This run uses the IHP SG13G2 PDK with a modified .lib file. The gates' delay, capacitance and power values were changed, so the results differ from those of the original IHP SG13G2. The other PDK files (.lef, .gds, wire RC) are unchanged.

--- src/rtl/pe_pkg.sv ---
// Shared types and constants for the PE feeder: FSM state encoding, address width,
// and the effective-filter-count rule applied when a job is accepted.
package pe_pkg;

    localparam int ADR_W       = 8;
    localparam int NUM_RES_DEF = 4;

    typedef enum logic [3:0] {
        IDLE,
        CLR,
        FEED,
        DRAIN,
        STORE,
        WRITE,
        RES_CLR,
        DUMP,
        DONE
    } state_t;

    // Zero filters still produces one result per window; larger requests clamp to the buffer depth.
    function automatic logic [2:0] eff_filters(input logic [2:0] nf, input logic [2:0] cap);
        if (nf == 3'd0) begin
            return 3'd1;
        end else if (nf > cap) begin
            return cap;
        end else begin
            return nf;
        end
    endfunction

endpackage

--- src/rtl/pe_feed_adr_gen.sv ---
// Window/filter/element counters and scratchpad address generation for the PE feeder.
// Bases are advanced incrementally so no multiplier is needed for w*stride or f*FILTER_SIZE.
module pe_feed_adr_gen
    import pe_pkg::*;
#(
    parameter int FILTER_SIZE = 16,
    parameter int NUM_RES     = NUM_RES_DEF
) (
    input  logic             clk,
    input  logic             rst,
    input  logic             i_load,
    input  logic [ADR_W-1:0] i_img_base,
    input  logic [ADR_W-1:0] i_stride,
    input  logic [7:0]       i_num_windows,
    input  logic [2:0]       i_num_filters,
    input  logic             i_clr_k,
    input  logic             i_inc_k,
    input  logic             i_next_filter,
    input  logic             i_next_window,
    output logic [ADR_W-1:0] o_img_adr,
    output logic [ADR_W-1:0] o_filt_adr,
    output logic [7:0]       o_w,
    output logic [7:0]       o_f,
    output logic             o_last_k,
    output logic             o_last_f,
    output logic             o_last_w
);

    localparam logic [6:0]       K_LAST  = 7'(FILTER_SIZE - 1);
    localparam logic [ADR_W-1:0] FS_STEP = ADR_W'(FILTER_SIZE);
    localparam logic [2:0]       NF_CAP  = 3'(NUM_RES);

    logic [ADR_W-1:0] r_stride;
    logic [7:0]       r_num_windows;
    logic [2:0]       r_nf;
    logic [ADR_W-1:0] r_win_base;
    logic [ADR_W-1:0] r_filt_base;
    logic [7:0]       r_w;
    logic [2:0]       r_f;
    logic [6:0]       r_k;

    always_ff @(posedge clk or negedge rst) begin
        if (!rst) begin
            r_stride      <= '0;
            r_num_windows <= '0;
            r_nf          <= 3'd1;
            r_win_base    <= '0;
            r_filt_base   <= '0;
            r_w           <= '0;
            r_f           <= '0;
            r_k           <= '0;
        end else if (i_load) begin
            r_stride      <= i_stride;
            r_num_windows <= i_num_windows;
            r_nf          <= eff_filters(i_num_filters, NF_CAP);
            r_win_base    <= i_img_base;
            r_filt_base   <= '0;
            r_w           <= '0;
            r_f           <= '0;
            r_k           <= '0;
        end else begin
            if (i_clr_k) begin
                r_k <= '0;
            end else if (i_inc_k) begin
                r_k <= r_k + 7'd1;
            end
            if (i_next_window) begin
                r_w         <= r_w + 8'd1;
                r_win_base  <= r_win_base + r_stride;
                r_f         <= '0;
                r_filt_base <= '0;
            end else if (i_next_filter) begin
                r_f         <= r_f + 3'd1;
                r_filt_base <= r_filt_base + FS_STEP;
            end
        end
    end

    assign o_img_adr  = r_win_base + {1'b0, r_k};
    assign o_filt_adr = r_filt_base + {1'b0, r_k};
    assign o_w        = r_w;
    assign o_f        = {5'd0, r_f};
    assign o_last_k   = (r_k == K_LAST);
    assign o_last_f   = (r_f == r_nf - 3'd1);
    assign o_last_w   = (r_w == r_num_windows - 8'd1);

endmodule

--- src/rtl/pe_feeder.sv ---
// Sequencing front end for one PE: FSM walking windows/filters, read-enable to acc_en
// alignment, and decode of every PE control strobe from the current state.
module pe_feeder
    import pe_pkg::*;
#(
    parameter int FILTER_SIZE = 16,
    parameter int MAC_LAT     = 1,
    parameter int NUM_RES     = NUM_RES_DEF
) (
    input  logic             clk,
    input  logic             rst,
    input  logic             start,
    input  logic [ADR_W-1:0] img_base,
    input  logic [ADR_W-1:0] stride,
    input  logic [7:0]       num_windows,
    input  logic [2:0]       num_filters,
    output logic             busy,
    output logic             done,
    output logic             img_rd_en,
    output logic [ADR_W-1:0] img_rd_adr,
    input  logic [7:0]       img_rd_data,
    output logic             filt_rd_en,
    output logic [ADR_W-1:0] filt_rd_adr,
    input  logic [7:0]       filt_rd_data,
    output logic [7:0]       img_pixel,
    output logic [7:0]       filter_value,
    output logic             rst_acc,
    output logic             acc_en,
    output logic             res_buffer_en,
    output logic [7:0]       res_index,
    output logic             rst_res_reg,
    output logic             wr_en,
    output logic [ADR_W-1:0] wr_adr,
    output logic             wr_file
);

    localparam logic [7:0] DRAIN_LAST = 8'(MAC_LAT);

    state_t           r_state;
    state_t           w_next;
    logic [7:0]       r_drain_cnt;
    logic             r_acc_en;

    logic             w_load;
    logic [ADR_W-1:0] w_img_adr;
    logic [ADR_W-1:0] w_filt_adr;
    logic [7:0]       w_w;
    logic [7:0]       w_f;
    logic             w_last_k;
    logic             w_last_f;
    logic             w_last_w;

    assign w_load = (r_state == IDLE) && start;

    pe_feed_adr_gen #(
        .FILTER_SIZE(FILTER_SIZE),
        .NUM_RES    (NUM_RES)
    ) u_adr_gen (
        .clk          (clk),
        .rst          (rst),
        .i_load       (w_load),
        .i_img_base   (img_base),
        .i_stride     (stride),
        .i_num_windows(num_windows),
        .i_num_filters(num_filters),
        .i_clr_k      (r_state == CLR),
        .i_inc_k      (r_state == FEED),
        .i_next_filter((r_state == STORE) && !w_last_f),
        .i_next_window((r_state == RES_CLR) && !w_last_w),
        .o_img_adr    (w_img_adr),
        .o_filt_adr   (w_filt_adr),
        .o_w          (w_w),
        .o_f          (w_f),
        .o_last_k     (w_last_k),
        .o_last_f     (w_last_f),
        .o_last_w     (w_last_w)
    );

    always_ff @(posedge clk or negedge rst) begin
        if (!rst) begin
            r_state     <= IDLE;
            r_drain_cnt <= '0;
            r_acc_en    <= 1'b0;
        end else begin
            r_state     <= w_next;
            r_drain_cnt <= (r_state == DRAIN) ? r_drain_cnt + 8'd1 : 8'd0;
            // Read data returns one cycle after the enable, so accumulate lags FEED by one.
            r_acc_en    <= (r_state == FEED);
        end
    end

    always_comb begin
        w_next = r_state;
        case (r_state)
            IDLE:    if (start) w_next = (num_windows == 8'd0) ? DUMP : CLR;
            CLR:     w_next = FEED;
            FEED:    if (w_last_k) w_next = DRAIN;
            DRAIN:   if (r_drain_cnt == DRAIN_LAST) w_next = STORE;
            STORE:   w_next = w_last_f ? WRITE : CLR;
            WRITE:   w_next = RES_CLR;
            RES_CLR: w_next = w_last_w ? DUMP : CLR;
            DUMP:    w_next = DONE;
            DONE:    w_next = IDLE;
            default: w_next = IDLE;
        endcase
    end

    assign busy          = (r_state != IDLE);
    assign done          = (r_state == DONE);
    assign img_rd_en     = (r_state == FEED);
    assign filt_rd_en    = (r_state == FEED);
    assign img_rd_adr    = img_rd_en ? w_img_adr : '0;
    assign filt_rd_adr   = filt_rd_en ? w_filt_adr : '0;
    assign img_pixel     = img_rd_data;
    assign filter_value  = filt_rd_data;
    assign rst_acc       = (r_state == CLR);
    assign acc_en        = r_acc_en;
    assign res_buffer_en = (r_state == STORE);
    assign res_index     = res_buffer_en ? w_f : '0;
    assign rst_res_reg   = (r_state == RES_CLR);
    assign wr_en         = (r_state == WRITE);
    assign wr_adr        = wr_en ? w_w : '0;
    assign wr_file       = (r_state == DUMP);

endmodule

--- config.mk ---
export PLATFORM = ihp-sg13g2
export DESIGN_NAME = pe_feeder
export DESIGN_NICKNAME = d
export VERILOG_FILES = /design/src/rtl/pe_pkg.sv /design/src/rtl/pe_feed_adr_gen.sv /design/src/rtl/pe_feeder.sv
export SDC_FILE = /design/constraint.sdc
export NUM_CORES = 1
export LEC_CHECK = 0
export ABC_AREA = 1
export ABC_CLOCK_PERIOD_IN_PS = 2280
export BUFFER_PORTS_ARGS = -buffer_cell sg13g2_buf_2
export CORE_UTILIZATION = 55
export CTS_CLUSTER_DIAMETER = 80
export DETAILED_ROUTE_END_ITERATION = 16
export LIB_FILES = /design/modified/sg13g2_stdcell_typ_1p20V_25C.lib
export PLACE_DENSITY = 0.82
export SYNTH_ARGS = -nofsm -noshare
export SYNTH_HDL_FRONTEND = slang
export SYNTH_SLANG_ARGS = --single-unit
--- constraint.sdc ---
create_clock -name clk -period 2.28 [get_ports clk]
set_input_delay 0.684 -clock clk [delete_from_list [all_inputs] [get_ports clk]]
set_output_delay 0.684 -clock clk [all_outputs]
set_load 0.02 [all_outputs]
--- ihp-sg13g2_excerpts/config.mk ---
# From ihp-sg13g2/config.mk (excerpt)
# A value set with ?= is a default, which the design's own settings replace.
export DONT_USE_CELLS += \
sg13g2_lgcp_1 \
sg13g2_sighold \
sg13g2_slgcp_1 \
sg13g2_dfrbp_2
export CORE_MARGIN ?= 17.5
export PLACE_DENSITY ?= 0.65
export MIN_ROUTING_LAYER    ?= Metal2
export MAX_ROUTING_LAYER    ?= Metal5
--- ihp-sg13g2_excerpts/tech.lef ---
# From ihp-sg13g2/lef/sg13g2_tech.lef (excerpt)
LAYER Metal1
  TYPE ROUTING ;
  DIRECTION HORIZONTAL ;
  PITCH 0.42 ;
  WIDTH 0.16 ;
END Metal1
LAYER Metal2
  TYPE ROUTING ;
  DIRECTION VERTICAL ;
  PITCH 0.48 ;
  WIDTH 0.20 ;
END Metal2
LAYER Metal3
  TYPE ROUTING ;
  DIRECTION HORIZONTAL ;
  PITCH 0.42 ;
  WIDTH 0.20 ;
END Metal3
LAYER Metal4
  TYPE ROUTING ;
  DIRECTION VERTICAL ;
  PITCH 0.48 ;
  WIDTH 0.20 ;
END Metal4
LAYER Metal5
  TYPE ROUTING ;
  DIRECTION HORIZONTAL ;
  PITCH 0.42 ;
  WIDTH 0.20 ;
END Metal5
# From ihp-sg13g2/lef/sg13g2_stdcell.lef (excerpt)
SITE CoreSite
  CLASS CORE ;
  SIZE 0.48 BY 3.78 ;
END CoreSite
--- ihp-sg13g2_excerpts/setRC.tcl ---
# From ihp-sg13g2/setRC.tcl (excerpt)
# Resistance in kohm and capacitance in pF, per um of wire. Final timing uses extracted values instead.
set_layer_rc -layer Metal2 -resistance 2.53519E-03 -capacitance 1.69121E-04
set_layer_rc -layer Metal3 -resistance 1.54329E-03 -capacitance 1.82832E-04
set_layer_rc -layer Metal4 -resistance 6.31424E-04 -capacitance 1.66454E-04
set_layer_rc -layer Metal5 -resistance 6.84051E-04 -capacitance 8.57431E-05
set_wire_rc -signal -resistance 2.07259E-03 -capacitance 1.73072E-04
set_wire_rc -clock -resistance 2.48603E-03 -capacitance 1.44812E-04
--- ihp-sg13g2_excerpts/modified/cells.lib ---
/* modified .lib: these are not the original PDK's values */
/* An excerpt, not the whole library; the values are the modified ones that the flow read. Cells:
   for some kinds of gate, the type with the most instances after synthesis of the first run. Some
   cells of the worst setup path after layout of the first run are included. Delay tables are given
   for some arcs of that path, cut to the rows and columns near its slews and loads. Where several
   tables fit an arc's edges, the slowest sets its delay; tables that set no delay on this path are
   left out. Further tables are examples, with their first few index points only. Other cells,
   attributes and tables are omitted. */
/* /design/modified/sg13g2_stdcell_typ_1p20V_25C.lib (modified) */
library (sg13g2_stdcell_typ_1p20V_25C) {
  delay_model : table_lookup;
  capacitive_load_unit (1,pf);
  leakage_power_unit : "1pW";
  time_unit : "1ns";
  voltage_unit : "1V";
  nom_voltage : 1.2;
  power_lut_template (POWER_7x7ds1) {
    variable_1 : input_transition_time;
    variable_2 : total_output_net_capacitance;
  }
  lu_table_template (TIMING_DELAY_7x7ds1) {
    variable_1 : input_net_transition;
    variable_2 : total_output_net_capacitance;
  }
  power_lut_template (passive_POWER_7x1ds1) {
    variable_1 : input_transition_time;
  }
  cell (sg13g2_a21oi_1) {
    area : 9.072;
    cell_leakage_power : 64.1071;
    pin (Y) {
      direction : "output";
      function : "!((A1*A2)+B1)";
      timing () {
        related_pin : "A1";
        timing_sense : negative_unate;
        timing_type : combinational;
        cell_rise (TIMING_DELAY_7x7ds1) {
          index_1 ("0.0186, 0.0966, 0.174");
          index_2 ("0.001, 0.0234");
          values ( \
            "0.0440956, 0.167981", \
            "0.0682889, 0.198492", \
            "0.0815324, 0.224145" \
          );
        }
      }
    }
    pin (A1) {
      direction : "input";
      capacitance : 0.00325503;
      rise_capacitance : 0.00322479;
      fall_capacitance : 0.00328527;
    }
    pin (A2) {
      direction : "input";
      capacitance : 0.00329345;
      rise_capacitance : 0.00334349;
      fall_capacitance : 0.00324341;
    }
    pin (B1) {
      direction : "input";
      capacitance : 0.00310855;
      rise_capacitance : 0.0031847;
      fall_capacitance : 0.00303241;
    }
  }
  cell (sg13g2_and2_1) {
    area : 9.072;
    cell_leakage_power : 79.8138;
    pin (X) {
      direction : "output";
      function : "(A*B)";
      timing () {
        related_pin : "A";
        timing_sense : positive_unate;
        timing_type : combinational;
        cell_rise (TIMING_DELAY_7x7ds1) {
          index_1 ("0.0186, 0.0966, 0.174");
          index_2 ("0.001, 0.0234");
          values ( \
            "0.0603307, 0.122925", \
            "0.0896234, 0.153103", \
            "0.108846, 0.173077" \
          );
        }
      }
    }
    pin (A) {
      direction : "input";
      capacitance : 0.00330533;
      rise_capacitance : 0.00330768;
      fall_capacitance : 0.00330296;
    }
    pin (B) {
      direction : "input";
      capacitance : 0.00329696;
      rise_capacitance : 0.00336635;
      fall_capacitance : 0.00322756;
    }
  }
  cell (sg13g2_buf_1) {
    area : 7.2576;
    cell_leakage_power : 71.7061;
    pin (X) {
      direction : "output";
      function : "A";
    }
    pin (A) {
      direction : "input";
      capacitance : 0.00323665;
      rise_capacitance : 0.0032786;
      fall_capacitance : 0.00319469;
    }
  }
  cell (sg13g2_buf_2) {
    area : 9.072;
    pin (X) {
      direction : "output";
      function : "A";
      timing () {
        related_pin : "A";
        timing_sense : positive_unate;
        timing_type : combinational;
        cell_rise (TIMING_DELAY_7x7ds1) {
          index_1 ("0.0186, 0.0966");
          index_2 ("0.001, 0.0468");
          values ( \
            "0.0431726, 0.0971755", \
            "0.0720015, 0.126837" \
          );
        }
      }
    }
    pin (A) {
      direction : "input";
      capacitance : 0.00374554;
      rise_capacitance : 0.00380809;
      fall_capacitance : 0.00368299;
    }
  }
  cell (sg13g2_dfrbpq_1) {
    area : 48.9888;
    cell_leakage_power : 469.675;
    pin (Q) {
      direction : "output";
      function : "IQ";
    }
    pin (CLK) {
      direction : "input";
      capacitance : 0.00288047;
      rise_capacitance : 0.00308812;
      fall_capacitance : 0.0026382;
      internal_power () {
        rise_power (passive_POWER_7x1ds1) {
          index_1 ("0.0186, 0.0966");
          values ( \
            "0.0082851, 0.00799537" \
          );
        }
      }
    }
    pin (D) {
      direction : "input";
      capacitance : 0.0014764;
      rise_capacitance : 0.00146591;
      fall_capacitance : 0.00148691;
    }
    pin (RESET_B) {
      direction : "input";
      capacitance : 0.00529013;
      rise_capacitance : 0.00530045;
      fall_capacitance : 0.00528152;
    }
    ff (IQ,IQN) {
      clear : "RESET_B'";
      clocked_on : "CLK";
      next_state : "D";
    }
  }
  cell (sg13g2_dfrbpq_2) {
    area : 50.8032;
    pin (Q) {
      direction : "output";
      function : "IQ";
      timing () {
        related_pin : "CLK";
        timing_sense : non_unate;
        timing_type : rising_edge;
        cell_fall (TIMING_DELAY_7x7ds1) {
          index_1 ("0.0186, 0.0966, 0.174");
          index_2 ("0.001, 0.0468");
          values ( \
            "0.18014, 0.247503", \
            "0.220723, 0.288008", \
            "0.248063, 0.315343" \
          );
        }
      }
    }
    pin (CLK) {
      direction : "input";
      capacitance : 0.00289022;
      rise_capacitance : 0.00309823;
      fall_capacitance : 0.00264754;
    }
    pin (D) {
      direction : "input";
      capacitance : 0.00148021;
      rise_capacitance : 0.00146986;
      fall_capacitance : 0.00149057;
    }
    pin (RESET_B) {
      direction : "input";
      capacitance : 0.00533595;
      rise_capacitance : 0.00534672;
      fall_capacitance : 0.00532697;
    }
    ff (IQ,IQN) {
      clear : "RESET_B'";
      clocked_on : "CLK";
      next_state : "D";
    }
  }
  cell (sg13g2_inv_1) {
    area : 5.4432;
    cell_leakage_power : 40.322;
    pin (Y) {
      direction : "output";
      function : "!(A)";
      timing () {
        related_pin : "A";
        timing_sense : negative_unate;
        timing_type : combinational;
        cell_rise (TIMING_DELAY_7x7ds1) {
          index_1 ("0.0186, 0.0966, 0.174");
          index_2 ("0.001, 0.0234, 0.039");
          values ( \
            "0.0152179, 0.0628237, 0.0948214", \
            "0.0294767, 0.0942605, 0.127533", \
            "0.0365999, 0.119162, 0.156315" \
          );
        }
      }
      internal_power () {
        related_pin : "A";
        rise_power (POWER_7x7ds1) {
          index_1 ("0.0186, 0.0966, 0.174");
          index_2 ("0.001, 0.0234");
          values ( \
            "0.00189796, 0.00244066", \
            "0.0018974, 0.00213856", \
            "0.00212675, 0.00206894" \
          );
        }
      }
    }
    pin (A) {
      direction : "input";
      capacitance : 0.00301082;
      rise_capacitance : 0.00306516;
      fall_capacitance : 0.0029565;
    }
  }
  cell (sg13g2_mux2_1) {
    area : 18.144;
    cell_leakage_power : 192.144;
    pin (X) {
      direction : "output";
      function : "(!S*A0)+(S*A1)";
      timing () {
        related_pin : "A0";
        timing_sense : positive_unate;
        timing_type : combinational;
        cell_rise (TIMING_DELAY_7x7ds1) {
          index_1 ("0.0186, 0.0966, 0.174");
          index_2 ("0.001, 0.0234, 0.039");
          values ( \
            "0.0528785, 0.100146, 0.129856", \
            "0.0766482, 0.124138, 0.153913", \
            "0.0928234, 0.140911, 0.170782" \
          );
        }
      }
    }
    pin (A0) {
      direction : "input";
      capacitance : 0.00369813;
      rise_capacitance : 0.0037546;
      fall_capacitance : 0.00364165;
    }
    pin (A1) {
      direction : "input";
      capacitance : 0.00383653;
      rise_capacitance : 0.00389278;
      fall_capacitance : 0.00378029;
    }
    pin (S) {
      direction : "input";
      capacitance : 0.00671691;
      rise_capacitance : 0.00677846;
      fall_capacitance : 0.00665536;
    }
  }
  cell (sg13g2_nand2_1) {
    area : 7.2576;
    cell_leakage_power : 49.5598;
    pin (Y) {
      direction : "output";
      function : "!(A*B)";
    }
    pin (A) {
      direction : "input";
      capacitance : 0.00282821;
      rise_capacitance : 0.00286909;
      fall_capacitance : 0.00278734;
    }
    pin (B) {
      direction : "input";
      capacitance : 0.00291856;
      rise_capacitance : 0.00303411;
      fall_capacitance : 0.002803;
    }
  }
  cell (sg13g2_nand2_2) {
    area : 10.8864;
    pin (Y) {
      direction : "output";
      function : "!(A*B)";
      timing () {
        related_pin : "A";
        timing_sense : negative_unate;
        timing_type : combinational;
        cell_rise (TIMING_DELAY_7x7ds1) {
          index_1 ("0.0186, 0.0966, 0.174");
          index_2 ("0.001, 0.0468, 0.078");
          values ( \
            "0.0226937, 0.0962293, 0.144373", \
            "0.0432588, 0.143581, 0.193395", \
            "0.0531954, 0.180889, 0.2366" \
          );
        }
      }
    }
    pin (A) {
      direction : "input";
      capacitance : 0.00547979;
      rise_capacitance : 0.00557054;
      fall_capacitance : 0.00538905;
    }
    pin (B) {
      direction : "input";
      capacitance : 0.00559887;
      rise_capacitance : 0.00583326;
      fall_capacitance : 0.00536447;
    }
  }
  cell (sg13g2_nor2_1) {
    area : 7.2576;
    cell_leakage_power : 75.4604;
    pin (Y) {
      direction : "output";
      function : "!(A+B)";
      timing () {
        related_pin : "B";
        timing_sense : negative_unate;
        timing_type : combinational;
        cell_fall (TIMING_DELAY_7x7ds1) {
          index_1 ("0.0186, 0.0966");
          index_2 ("0.001, 0.0234");
          values ( \
            "0.0177703, 0.0597299", \
            "0.0349892, 0.0970226" \
          );
        }
      }
      internal_power () {
        related_pin : "B";
        rise_power (POWER_7x7ds1) {
          index_1 ("0.0186, 0.0966, 0.174");
          index_2 ("0.001, 0.0234, 0.039");
          values ( \
            "0.00259791, 0.00308382, 0.00308673", \
            "0.00250089, 0.00278923, 0.00283054", \
            "0.0026801, 0.00276351, 0.00278565" \
          );
        }
      }
    }
    pin (A) {
      direction : "input";
      capacitance : 0.00316231;
      rise_capacitance : 0.00313267;
      fall_capacitance : 0.00319195;
    }
    pin (B) {
      direction : "input";
      capacitance : 0.00303582;
      rise_capacitance : 0.00311248;
      fall_capacitance : 0.00295915;
    }
  }
  cell (sg13g2_nor2_2) {
    area : 10.8864;
    pin (Y) {
      direction : "output";
      function : "!(A+B)";
      timing () {
        related_pin : "B";
        timing_sense : negative_unate;
        timing_type : combinational;
        cell_rise (TIMING_DELAY_7x7ds1) {
          index_1 ("0.0186, 0.0966, 0.174");
          index_2 ("0.001, 0.0234");
          values ( \
            "0.0251593, 0.0804469", \
            "0.0417838, 0.107926", \
            "0.0503383, 0.130907" \
          );
        }
      }
    }
    pin (A) {
      direction : "input";
      capacitance : 0.00603545;
      rise_capacitance : 0.0059879;
      fall_capacitance : 0.006083;
    }
    pin (B) {
      direction : "input";
      capacitance : 0.00582849;
      rise_capacitance : 0.00598116;
      fall_capacitance : 0.00567581;
    }
  }
  cell (sg13g2_o21ai_1) {
    area : 9.072;
    cell_leakage_power : 82.316;
    pin (Y) {
      direction : "output";
      function : "!((A1+A2)*B1)";
      timing () {
        related_pin : "B1";
        timing_sense : negative_unate;
        timing_type : combinational;
        when : "(!A1 * A2)";
        cell_fall (TIMING_DELAY_7x7ds1) {
          index_1 ("0.0186, 0.0966");
          index_2 ("0.001, 0.0234, 0.039");
          values ( \
            "0.0219834, 0.0903031, 0.136573", \
            "0.0369495, 0.118732, 0.165698" \
          );
        }
      }
    }
    pin (A1) {
      direction : "input";
      capacitance : 0.00505732;
      rise_capacitance : 0.00519627;
      fall_capacitance : 0.00491838;
    }
    pin (A2) {
      direction : "input";
      capacitance : 0.0050109;
      rise_capacitance : 0.00529131;
      fall_capacitance : 0.00473049;
    }
    pin (B1) {
      direction : "input";
      capacitance : 0.00481445;
      rise_capacitance : 0.00494943;
      fall_capacitance : 0.00467946;
    }
  }
  cell (sg13g2_tielo) {
    area : 7.2576;
    cell_leakage_power : 31.8164;
    pin (L_LO) {
      direction : "output";
      function : "0";
    }
  }
  cell (sg13g2_xnor2_1) {
    area : 14.5152;
    cell_leakage_power : 173.343;
    pin (Y) {
      direction : "output";
      function : "!(A^B)";
    }
    pin (A) {
      direction : "input";
      capacitance : 0.00612775;
      rise_capacitance : 0.00616393;
      fall_capacitance : 0.00609157;
    }
    pin (B) {
      direction : "input";
      capacitance : 0.00554626;
      rise_capacitance : 0.00556947;
      fall_capacitance : 0.00552304;
    }
  }
  cell (sg13g2_xor2_1) {
    area : 14.5152;
    pin (X) {
      direction : "output";
      function : "(A^B)";
      timing () {
        related_pin : "A";
        timing_sense : positive_unate;
        timing_type : combinational;
        when : "!B";
        cell_fall (TIMING_DELAY_7x7ds1) {
          index_1 ("0.0186, 0.0966");
          index_2 ("0.001, 0.0234");
          values ( \
            "0.0648661, 0.110401", \
            "0.0862707, 0.132555" \
          );
        }
      }
    }
    pin (A) {
      direction : "input";
      capacitance : 0.00626234;
      rise_capacitance : 0.00633688;
      fall_capacitance : 0.0061878;
    }
    pin (B) {
      direction : "input";
      capacitance : 0.00559781;
      rise_capacitance : 0.00568628;
      fall_capacitance : 0.00550935;
    }
  }
}
Results with the modified .lib:
# The excerpt's cells in the synthesized netlist of the first run
[synth_cell_usage]
columns = ["cell", "n", "area_um2"]
rows = [
  ["nor2_1", 98, 711.2],
  ["inv_1", 79, 430.0],
  ["dfrbpq_1", 62, 3037.3],
  ["a21oi_1", 41, 372.0],
  ["buf_1", 26, 188.7],
  ["o21ai_1", 24, 217.7],
  ["nand2_1", 20, 145.2],
  ["xnor2_1", 19, 275.8],
  ["xor2_1", 12, 174.2],
  ["nor2_2", 7, 76.2],
  ["mux2_1", 6, 108.9],
  ["and2_1", 2, 18.1],
  ["nand2_2", 1, 10.9],
  ["buf_2", 1, 9.1],
  ["tielo", 1, 7.3],
  ["types not in the excerpt (12)", 112, 1164.7],
  ["all cells", 511, 6947.2],
]

# Worst setup path after layout of the first run, arc by arc
# Loads are pin plus wire capacitance. Wire resistance can move a delay away from a plain table lookup.
[layout_launch]
kind = "reg-to-output"
launch_clock_arrival_ns = 0.2921
[layout_arcs]
columns = ["cell", "arc", "edge_in_out", "wire_delay_in_ns", "in_slew_ns", "fanout", "load_pF", "cell_delay_ns"]
rows = [
  ["dfrbpq_2", "CLK->Q", "rise->fall", 0.0000, 0.0233, 4, 0.0181, 0.2076],
  ["xor2_1", "A->X", "fall->fall", 0.0001, 0.0436, 2, 0.0125, 0.0951],
  ["nand2_2", "A->Y", "fall->rise", 0.0001, 0.0685, 2, 0.0098, 0.0532],
  ["o21ai_1", "B1->Y", "rise->fall", 0.0001, 0.0422, 3, 0.0146, 0.0703],
  ["o21ai_1", "A1->Y", "fall->rise", 0.0001, 0.0723, 2, 0.0105, 0.1111],
  ["nor2_2", "A->Y", "rise->fall", 0.0000, 0.0982, 2, 0.0112, 0.0557],
  ["nor2_2", "B->Y", "fall->rise", 0.0001, 0.0342, 1, 0.0098, 0.0511],
  ["nor2b_2", "A->Y", "rise->fall", 0.0001, 0.0474, 2, 0.0100, 0.0325],
  ["nor2b_2", "A->Y", "fall->rise", 0.0001, 0.0269, 2, 0.0092, 0.0468],
  ["nor2b_2", "A->Y", "rise->fall", 0.0000, 0.0447, 3, 0.0108, 0.0327],
  ["nor2_1", "B->Y", "fall->rise", 0.0001, 0.0278, 1, 0.0065, 0.0576],
  ["nor2b_2", "A->Y", "rise->fall", 0.0000, 0.0572, 3, 0.0118, 0.0371],
  ["nor2_1", "B->Y", "fall->rise", 0.0001, 0.0290, 1, 0.0038, 0.0448],
  ["nor2_1", "B->Y", "rise->fall", 0.0000, 0.0408, 1, 0.0044, 0.0299],
  ["nor3_1", "B->Y", "fall->rise", 0.0000, 0.0238, 1, 0.0045, 0.0843],
  ["buf_2", "A->X", "rise->rise", 0.0000, 0.0781, 1, 0.0229, 0.0911],
]
[layout_capture]
t_arrival_ns = 1.3944
required_ns = 1.5960
slack_ns = 0.2016

Results with the modified .lib:
==> impl_metrics.env, run 1 <==
export IMPL_status="complete, but fails checks"
export IMPL_violations="max-fanout violations"
export IMPL_initial_core_util_pct=56.7
export IMPL_synth_warnings=1
export IMPL_rr_worst_depth=15
export IMPL_crit_fanout=4
export IMPL_total_power_w=0.00444
export IMPL_gp_congestion=0.523
export IMPL_die_x_um=147
export IMPL_power_density_nw_per_um2=561
export IMPL_cp_arrival_ns=1.39
export IMPL_first_iter_violations=185
export IMPL_drc=0
export IMPL_crit_required_ns=1.60
export IMPL_antenna_found_initial=0
export IMPL_final_nets=644
export IMPL_cts_tree="done"
export IMPL_drive_above_1_share_pct=18.7
export IMPL_worst_r2r_setup_slack_ns=0.62
export IMPL_overflow=0
export IMPL_peakVddDrop_uv=6540
export IMPL_fin_skew_ns=0.0104
export IMPL_fin_crit_sh_pct=91.2
export IMPL_diodes=0
export IMPL_vias_per_cell=5.66
export IMPL_synth_seq_cells=62
export IMPL_reg2reg_to="u_adr_gen.r_win_base[6]"
export IMPL_drt_pass1_iterations=4
export IMPL_n_tap_cell=0
export IMPL_synth_top_cell_area_share_pct=43.7
export IMPL_crit_path_end_kind="output port"
export IMPL_min_path_cells=1
export IMPL_setup_violations=0
export IMPL_synth_cell_type_count=27
export IMPL_critical_path_endpoint="img_rd_adr[7]"
export IMPL_vias=3383
export IMPL_clk_latency_ns=0.29
export IMPL_n_fill_cell=647
export IMPL_start_kind="flip-flop"
export IMPL_yosys_area_top_type="dfrbpq_1"
export IMPL_die_y_um=147
export IMPL_syn_mean_instance_area_um2=13.6
export IMPL_wirelength_mm=13.2
export IMPL_clk_path_buf_depth=2
export IMPL_grt_pass1_vias=3402
export IMPL_cts_buffers=17
export IMPL_utilization_pct=64.6
export IMPL_drv_cap=0
export IMPL_grt_pass1_wl_mm=21.3
export IMPL_tightestPinTransition_ns=0.283
export IMPL_rsz0062_at_grt="false"
export IMPL_hold_viol_final=0
export IMPL_synth_area_leaders="dfrbpq_1 44%, nor2_1 10%, nor3_1 6.9%"
export IMPL_r2r_start="u_adr_gen.r_num_windows[0]"
export IMPL_clkSlewWorstSetupHoldPaths_ns=0.02
export IMPL_io_pins=104
export IMPL_synthCells=511
export IMPL_fmax_mhz=481
export IMPL_relSlewSlack_pct=88.7
export IMPL_gr_usage_all_layers_pct=8.61
export IMPL_p_leak_nw=196
export IMPL_design_die_area_um2=21700
export IMPL_post_route_min_period_ns=2.08
export IMPL_final_area_um2=7920
export IMPL_postRouteAntennaNets=0
export IMPL_mappedNetlistArea_um2=6950
export IMPL_tns_ns=0
export IMPL_num_rows=29
export IMPL_area_growth_pct=14.0
export IMPL_hpwl_mm=10.7
export IMPL_startpoint="u_adr_gen.r_k[1]"
export IMPL_coreArea_um2=12300
export IMPL_critical_path_class="reg2out"
export IMPL_cts_sinks=62
export IMPL_clk_root_buffer_cell="buf_4"
export IMPL_placed_area_um2=7440
export IMPL_hp_class="reg2reg"
export IMPL_seq_area_frac_synth_pct=43.7
export IMPL_grt_max_degree=17
export IMPL_wl_per_cell_um=22.1
export IMPL_ctsHtreeMaxLevel=4
export IMPL_final_max_slew_viol_count=0
export IMPL_placement_io_buffers=66
export IMPL_drv_fanout=1
[flip-flops by register name (all words and copies together) (netlist names)]
name                     count
acc_en                       1
u_adr_gen.r_nf               3
u_adr_gen.r_win_base         8
u_adr_gen.r_stride           8
u_adr_gen.r_num_windows      8
u_adr_gen.r_filt_base        4
u_adr_gen.o_w                8
r_state                      4
u_adr_gen.r_f                3
u_adr_gen.r_k                7
r_drain_cnt                  8
[worst min-delay path by stage]
stage | start | endpoint | slack, ns
finish | r_drain_cnt[0] | r_drain_cnt[0] | 0.29
global route | r_drain_cnt[0] | r_drain_cnt[0] | 0.30
CTS | r_drain_cnt[0] | r_drain_cnt[0] | 0.28
detailed placement | r_drain_cnt[0] | r_drain_cnt[0] | 0.27
global placement | r_drain_cnt[0] | r_drain_cnt[0] | 0.27
floorplan | r_drain_cnt[0] | r_drain_cnt[0] | 0.26
[cell families (layout without fill, tap and decap cells)]
kind of cell / after synthesis / after routing / share of synthesized area (%)
xor gates and xnor gates: 31 / 31 / 6.48
AOI/OAI and AO/OA: 68 / 68 / 8.96
other: 1 / 5 / 0.104
buffers and inverters: 112 / 195 / 10.8
muxes: 6 / 6 / 1.57
DFF: 62 / 62 / 43.7
and+or+nand+nor: 231 / 231 / 28.4
[cell type report]
type	instances	area [um^2]	share of cell area (%)
Sequential cell	62	3040	38.5
Clock buffer	17	392	4.95
Multi-Input combinational cell	336	3180	40.1
Inverter	80	441	5.57
Tie cell	5	36.3	0.458
Timing Repair Buffer	96	816	10.3
Clock inverter	2	10.9	0.137
[synthesized netlist by cell type]
| cell type | count |
|---|---|
| xor2_1 | 12 |
| xnor2_1 | 19 |
| nor2b_1 | 31 |
| nand2_2 | 1 |
| nor3_2 | 9 |
| buf_2 | 1 |
| buf_8 | 4 |
| nor2_2 | 7 |
| nor2b_2 | 1 |
| inv_1 | 79 |
| a22oi_1 | 3 |
| nor2_1 | 98 |
| dfrbpq_1 | 62 |
| o21ai_1 | 24 |
| nand4_1 | 2 |
| a21oi_1 | 41 |
| buf_1 | 26 |
| nand3_1 | 3 |
| inv_4 | 1 |
| nor4_1 | 3 |
| and2_1 | 2 |
| mux2_1 | 6 |
| nand2_1 | 20 |
| nor3_1 | 53 |
| nand2b_1 | 1 |
| tielo | 1 |
| buf_4 | 1 |
[report_power, final]
part           internal [W]  switching [W]
registers           0.00148       0.000222
clock network      0.000626       0.000341
logic              0.000792       0.000980
[repair_timing]
action                                  4_1_cts  5_1_grt
hold buffers                                  0        0
endpoints found under the setup margin        0        2
hold endpoints to repair                      0        0
resized for setup                             0       10
setup buffers                                 0        6
[metal layers]
| layer | up-vias | wire length, um | global-route usage, % |
|---|---|---|---|
| Metal1 | 1824 | - | - |
| Metal2 | 1496 | 7180 | 22.5 |
| Metal3 | 63 | 5720 | 13.0 |
| Metal4 | 0 | 335 | 0.0639 |
| Metal5 | - | 0 | 0 |
[stage by stage]
stage	hold slack (ns)	cells	setup WS, ns
2_1_floorplan	0.257	515	0.451
3_3_place_gp	0.274	573	0.407
3_5_place_dp	0.272	573	0.336
4_1_cts	0.284	592	0.0147
5_1_grt	0.302	598	0.00112
6_report	0.286	598	0.202
[critical path: stages, from the launching register on]
cell and delay [ns]:
dfrbpq_2 0.21, xor2_1 0.10, nand2_2 0.05, o21ai_1 0.07
o21ai_1 0.11, nor2_2 0.06, nor2_2 0.05, nor2b_2 0.03
nor2b_2 0.05, nor2b_2 0.03, nor2_1 0.06, nor2b_2 0.04
nor2_1 0.04, nor2_1 0.03, nor3_1 0.08, buf_2 0.09
[cell usage in the layout (no fill, tap or decap), types with 4 or more instances in the layout]
cell / count
buf_8: 16
nor2_2: 8
nand2_1: 19
nor2b_2: 5
nor2b_1: 27
inv_1: 81
dfrbpq_1: 58
mux2_1: 6
o21ai_1: 24
xor2_1: 12
tielo: 5
a21oi_1: 41
buf_1: 30
nor3_1: 53
nor2_1: 97
dfrbpq_2: 4
xnor2_1: 19
nor3_2: 9
buf_2: 66
Note: power is estimated with default switching activity, not from simulation.
==> run 2, diff against run 1 <==
--- a/config.mk
+++ b/config.mk
@@ -6,7 +6,7 @@
 export NUM_CORES = 1
 export LEC_CHECK = 0
 export ABC_AREA = 1
-export ABC_CLOCK_PERIOD_IN_PS = 2280
+export ABC_CLOCK_PERIOD_IN_PS = 2200
 export BUFFER_PORTS_ARGS = -buffer_cell sg13g2_buf_2
 export CORE_UTILIZATION = 55
 export CTS_CLUSTER_DIAMETER = 80
==> constraint.sdc (replaced) <==
create_clock -name clk -period 2.2 [get_ports clk]
set_input_delay 0.66 -clock clk [delete_from_list [all_inputs] [get_ports clk]]
set_output_delay 0.66 -clock clk [all_outputs]
set_load 0.02 [all_outputs]
Results with the modified .lib:
==> impl_metrics.env, run 2 (same netlist as run 1, synthesis figures left out) <==
export IMPL_status="complete, but fails checks"
export IMPL_violations="max-fanout violations"
export IMPL_r2r_start="u_adr_gen.r_num_windows[0]"
export IMPL_drive_above_1_share_pct=19.0
export IMPL_peakVddDrop_uv=8430
export IMPL_min_path_cells=1
export IMPL_fmax_mhz=474
export IMPL_tightestPinTransition_ns=0.321
export IMPL_coreArea_um2=12300
export IMPL_cts_buffers=17
export IMPL_hp_class="reg2reg"
export IMPL_crit_path_end_kind="output port"
export IMPL_placed_area_um2=7440
export IMPL_cp_arrival_ns=1.45
export IMPL_overflow=0
export IMPL_mostFrequentLayoutCells="96 x nor2_1, 81 x inv_1, 67 x buf_2, 58 x dfrbpq_1, 52 x nor3_1"
export IMPL_path_depth=15
export IMPL_drc=0
export IMPL_routedLengthmetal2_mm=7.10
export IMPL_gp_congestion=0.534
export IMPL_wl_per_cell_um=22.2
export IMPL_ctsHtreeMaxLevel=4
export IMPL_post_route_min_period_ns=2.11
export IMPL_diodes=0
export IMPL_cp_top_family="simple AND/OR/NAND/NOR gates"
export IMPL_wirelength_mm=13.2
export IMPL_crit_fanout=3
export IMPL_postRouteAntennaNets=0
export IMPL_initial_core_util_pct=56.7
export IMPL_postCtsHoldBufs=0
export IMPL_hpwl_mm=10.4
export IMPL_final_area_um2=7910
export IMPL_clk_path_buf_depth=2
export IMPL_clkSlewWorstSetupHoldPaths_ns=0.02
export IMPL_placement_io_buffers=66
export IMPL_area_growth_pct=13.8
export IMPL_die_x_um=147
export IMPL_final_max_slew_viol_count=0
export IMPL_cts_tree="done"
export IMPL_critPathMaxStageDelay_ns=0.22
export IMPL_first_iter_violations=225
export IMPL_grt_pass1_wl_mm=21.0
export IMPL_final_nets=642
export IMPL_routed_wl_metal4_um=513
export IMPL_drt_pass1_iterations=5
export IMPL_p_leak_nw=198
export IMPL_setup_violations=0
export IMPL_top_layer_used="Metal4"
export IMPL_num_rows=29
export IMPL_path_buf_inv=1
export IMPL_critical_path_class="reg2out"
export IMPL_n_fill_cell=642
export IMPL_route_metal3_wl_mm=5.59
export IMPL_holdPathEnd="r_drain_cnt[0]"
export IMPL_rr_worst_depth=14
export IMPL_drv_fanout=1
export IMPL_design_die_area_um2=21700
export IMPL_fin_hold_ws_ns=0.283
export IMPL_clk_root_buffer_cell="buf_4"
export IMPL_io_pins=104
export IMPL_clk_latency_ns=0.29
export IMPL_hold_viol_final=0
export IMPL_antenna_found_initial=0
export IMPL_total_power_w=0.00460
export IMPL_slowest_stage="dfrbpq_2"
export IMPL_power_density_nw_per_um2=582
export IMPL_die_y_um=147
export IMPL_path_cells="xor2_1 -> nand2_2 -> o21ai_1 -> o21ai_1 -> nor2_2 -> nor2_1 -> nor2b_1 -> nor2b_1 -> nor2b_2 -> nor2_2 -> nor2b_2 -> nor2_1 -> nor2_2 -> nor3_2 -> buf_2"
export IMPL_tns_ns=0
export IMPL_min_from="r_drain_cnt[0]"
export IMPL_crit_required_ns=1.54
export IMPL_fin_crit_sh_pct=95.9
export IMPL_n_tap_cell=0
export IMPL_vias=3414
export IMPL_cts_sinks=62
export IMPL_gr_usage_all_layers_pct=8.50
export IMPL_fin_skew_ns=0.00412
export IMPL_cpMostUsedCell="nor2_2"
export IMPL_final_common_cell="nor2_1"
export IMPL_drv_cap=0
export IMPL_grt_pass1_vias=3373
export IMPL_vias_per_cell=5.73
export IMPL_reg2reg_to="u_adr_gen.r_win_base[1]"
export IMPL_worst_r2r_setup_slack_ns=0.57
export IMPL_grt_max_degree=17
export IMPL_start_kind="flip-flop"
export IMPL_relSlewSlack_pct=87.2
==> run 2: through the flow <==
step | std cells | setup slack, ns | utilization, %
final | 596 | 0.0908 | 64.5
after global routing | 596 | -0.0463 | 64.5
after CTS | 592 | 0.00402 | 64.0
after detailed placement | 573 | 0.283 | 60.7
after global placement | 573 | 0.333 | 60.7
after floorplan | 515 | 0.395 | -
==> run 2: worst max-delay path by stage <==
stage,slack [ns],from,endpoint
2_1_floorplan,0.39,u_adr_gen.r_win_base[0],img_rd_adr[7]
4_1_cts,0.004,u_adr_gen.r_win_base[1],img_rd_adr[7]
3_5_place_dp,0.28,u_adr_gen.r_win_base[0],img_rd_adr[7]
3_3_place_gp,0.33,u_adr_gen.r_win_base[0],img_rd_adr[7]
5_1_grt,-0.05,u_adr_gen.r_win_base[1],img_rd_adr[7]
6_report,0.09,u_adr_gen.r_win_base[1],img_rd_adr[7]
==> run 2: cell type report <==
type / instances / area (um^2) / area share (%)
tie: 5 / 36.3 / 0.459
clock buffer: 17 / 392 / 4.96
multi-input combinational: 336 / 3180 / 40.2
sequential: 62 / 3040 / 38.5
inverter: 80 / 441 / 5.57
timing repair buffer: 94 / 804 / 10.2
clock inverter: 2 / 10.9 / 0.138
==> run 2: timing repair <==
| item | in CTS | in global routing |
|---|---|---|
| endpoints found under the setup margin | 1 | 2 |
| resized for setup | 1 | 9 |
| setup buffers | 0 | 4 |
| pin swaps | 0 | 5 |
| gates cloned | 0 | 0 |
==> run 2: where the power goes <==
group | switching [W] | internal [W]
Combinational | 0.00102 | 0.000811
Clock | 0.000356 | 0.000649
Sequential | 0.000225 | 0.00154
Total | 0.00160 | 0.00300
==> run 2: routing by layer <==
metal	up-vias	GRT usage, %
Metal5	-	0
Metal1	1817	-
Metal2	1507	22.0
Metal4	0	0.234
Metal3	90	12.9
==> run 3, diff against run 2 <==
--- a/config.mk
+++ b/config.mk
@@ -8,11 +8,13 @@
 export ABC_AREA = 1
 export ABC_CLOCK_PERIOD_IN_PS = 2200
 export BUFFER_PORTS_ARGS = -buffer_cell sg13g2_buf_2
-export CORE_UTILIZATION = 55
+export CELL_PAD_IN_SITES_DETAIL_PLACEMENT = 2
+export CELL_PAD_IN_SITES_GLOBAL_PLACEMENT = 2
+export CORE_UTILIZATION = 33
 export CTS_CLUSTER_DIAMETER = 80
 export DETAILED_ROUTE_END_ITERATION = 16
 export LIB_FILES = /design/modified/sg13g2_stdcell_typ_1p20V_25C.lib
-export PLACE_DENSITY = 0.82
+export PLACE_DENSITY = 0.81
 export SYNTH_ARGS = -nofsm -noshare
 export SYNTH_HDL_FRONTEND = slang
 export SYNTH_SLANG_ARGS = --single-unit
Results with the modified .lib:
==> impl_metrics.env, run 3 (same netlist as run 1, synthesis figures left out) <==
export IMPL_drc=0
export IMPL_fmax_mhz=473
export IMPL_drv_cap=0
export IMPL_route_metal3_wl_mm=6.81
export IMPL_cts_buffers=17
export IMPL_routed_wl_metal4_um=264
export IMPL_post_route_min_period_ns=2.11
export IMPL_cts_tree="done"
export IMPL_num_rows=38
export IMPL_io_pins=104
export IMPL_p_leak_nw=470
export IMPL_diodes=0
export IMPL_reg2reg_to="u_adr_gen.r_win_base[3]"
export IMPL_cp_arrival_ns=1.45
export IMPL_total_power_w=0.00550
export IMPL_clkSlewWorstSetupHoldPaths_ns=0.02
export IMPL_mostFrequentLayoutCells="98 x nor2_1, 81 x inv_1, 66 x buf_2, 58 x dfrbpq_1, 53 x nor3_1"
export IMPL_coreArea_um2=20800
export IMPL_grt_pass1_vias=3856
export IMPL_first_iter_violations=161
export IMPL_initial_core_util_pct=33.5
export IMPL_fin_crit_sh_pct=96.0
export IMPL_cts_sinks=62
export IMPL_setup_violations=0
export IMPL_tightestPinTransition_ns=0.319
export IMPL_critical_path_endpoint="img_rd_adr[7]"
export IMPL_startpoint="u_adr_gen.r_k[1]"
export IMPL_vias=3512
export IMPL_grt_max_degree=17
export IMPL_rr_worst_depth=14
export IMPL_status="complete, but fails checks"
export IMPL_antenna_found_initial=0
export IMPL_wirelength_mm=16.5
export IMPL_drive_above_1_share_pct=18.5
export IMPL_start_kind="flip-flop"
export IMPL_clk_path_buf_depth=2
export IMPL_gr_usage_all_layers_pct=6.98
export IMPL_final_nets=647
export IMPL_die_y_um=180
export IMPL_crit_path_end_kind="output port"
export IMPL_drt_pass1_iterations=5
export IMPL_overflow=0
export IMPL_ctsHtreeMaxLevel=4
export IMPL_placement_io_buffers=66
export IMPL_final_common_cell="nor2_1"
export IMPL_final_cells=601
export IMPL_drv_fanout=1
export IMPL_power_density_nw_per_um2=664
export IMPL_wl_per_cell_um=27.4
export IMPL_r2r_start="u_adr_gen.r_num_windows[0]"
export IMPL_hold_viol_final=0
export IMPL_utilization_pct=40.0
export IMPL_routedLengthmetal2_mm=9.40
export IMPL_grt_pass1_wl_mm=26.1
export IMPL_fin_skew_ns=0.00426
export IMPL_hp_class="reg2reg"
export IMPL_worst_r2r_setup_slack_ns=0.55
export IMPL_crit_required_ns=1.54
export IMPL_final_max_slew_viol_count=0
export IMPL_design_die_area_um2=32400
export IMPL_hpwl_mm=12.9
export IMPL_vias_per_cell=5.84
export IMPL_final_area_um2=8290
export IMPL_critical_path_class="reg2out"
export IMPL_n_tap_cell=0
export IMPL_peakVddDrop_uv=8320
export IMPL_crit_fanout=4
export IMPL_postRouteAntennaNets=0
export IMPL_area_growth_pct=19.4
export IMPL_violations="max-fanout violations"
export IMPL_die_x_um=180
export IMPL_clk_latency_ns=0.26
export IMPL_relSlewSlack_pct=87.3
export IMPL_clk_root_buffer_cell="buf_8"
export IMPL_gp_congestion=0.530
export IMPL_placed_area_um2=7440
export IMPL_dp_cells=572
[run 3: worst min-delay path by stage]
stage,start,end,slack (ns),cells past startpoint
2_1_floorplan,r_drain_cnt[0],r_drain_cnt[0],0.26,1
3_3_place_gp,r_drain_cnt[0],r_drain_cnt[0],0.27,1
3_5_place_dp,r_drain_cnt[0],r_drain_cnt[0],0.27,1
4_1_cts,r_drain_cnt[0],r_drain_cnt[0],0.28,1
5_1_grt,r_drain_cnt[0],r_drain_cnt[0],0.29,1
6_report,r_drain_cnt[0],r_drain_cnt[0],0.28,1
[run 3: per-layer routing]
| metal | vias to the layer above | share of wire, % | track usage, % |
|---|---|---|---|
| Metal1 | 1829 | - | - |
| Metal2 | 1629 | 57 | 18.3 |
| Metal3 | 54 | 41 | 10.4 |
| Metal4 | 0 | 1.6 | 0.179 |
| Metal5 | - | 0 | 0 |
[run 3: through the flow]
| stage | hold slack (ns) | setup TNS, ns | setup WS [ns] |
|---|---|---|---|
| after floorplan | 0.257 | 0 | 0.395 |
| after global routing | 0.292 | -0.0715 | -0.0715 |
| final | 0.279 | 0 | 0.0880 |
| after global placement | 0.272 | 0 | 0.329 |
| after detailed placement | 0.274 | 0 | 0.225 |
| after CTS | 0.281 | 0 | 0.0164 |
[run 3: worst max-delay path, stage by stage (launching register included)]
cell	delay [ns]
dfrbpq_2	0.21
xor2_1	0.10
nand2_2	0.06
o21ai_1	0.06
o21ai_1	0.12
nor2_2	0.06
nor2_1	0.08
nor2b_2	0.05
nor2b_2	0.05
nor2b_2	0.04
nor2_1	0.06
nor2b_2	0.04
nor2_1	0.05
nor2_1	0.03
nor3_1	0.09
buf_2	0.09
[run 3: timing repair]
item / CTS / global route
pin swaps: 0 / 5
setup buffers: 0 / 10
gates resized for setup: 5 / 4
endpoints found under the setup margin: 1 / 2
hold buffers: 0 / 0
[run 3: power breakdown]
group / total, W / switching (W) / internal (W)
clock: 0.00177 / 0.000488 / 0.00129
sequential: 0.00179 / 0.000248 / 0.00154
combinational: 0.00194 / 0.00111 / 0.000834
total: 0.00550 / 0.00185 / 0.00366
[run 3: final cells by class]
type                            instances  area (um^2)
Clock buffer                           17          749
Clock inverter                          2         10.9
Fill cell                            1439        12500
Inverter                               80          441
Multi-Input combinational cell        336         3170
Sequential cell                        62         3040
Tie cell                                5         36.3
Timing Repair Buffer                   99          838
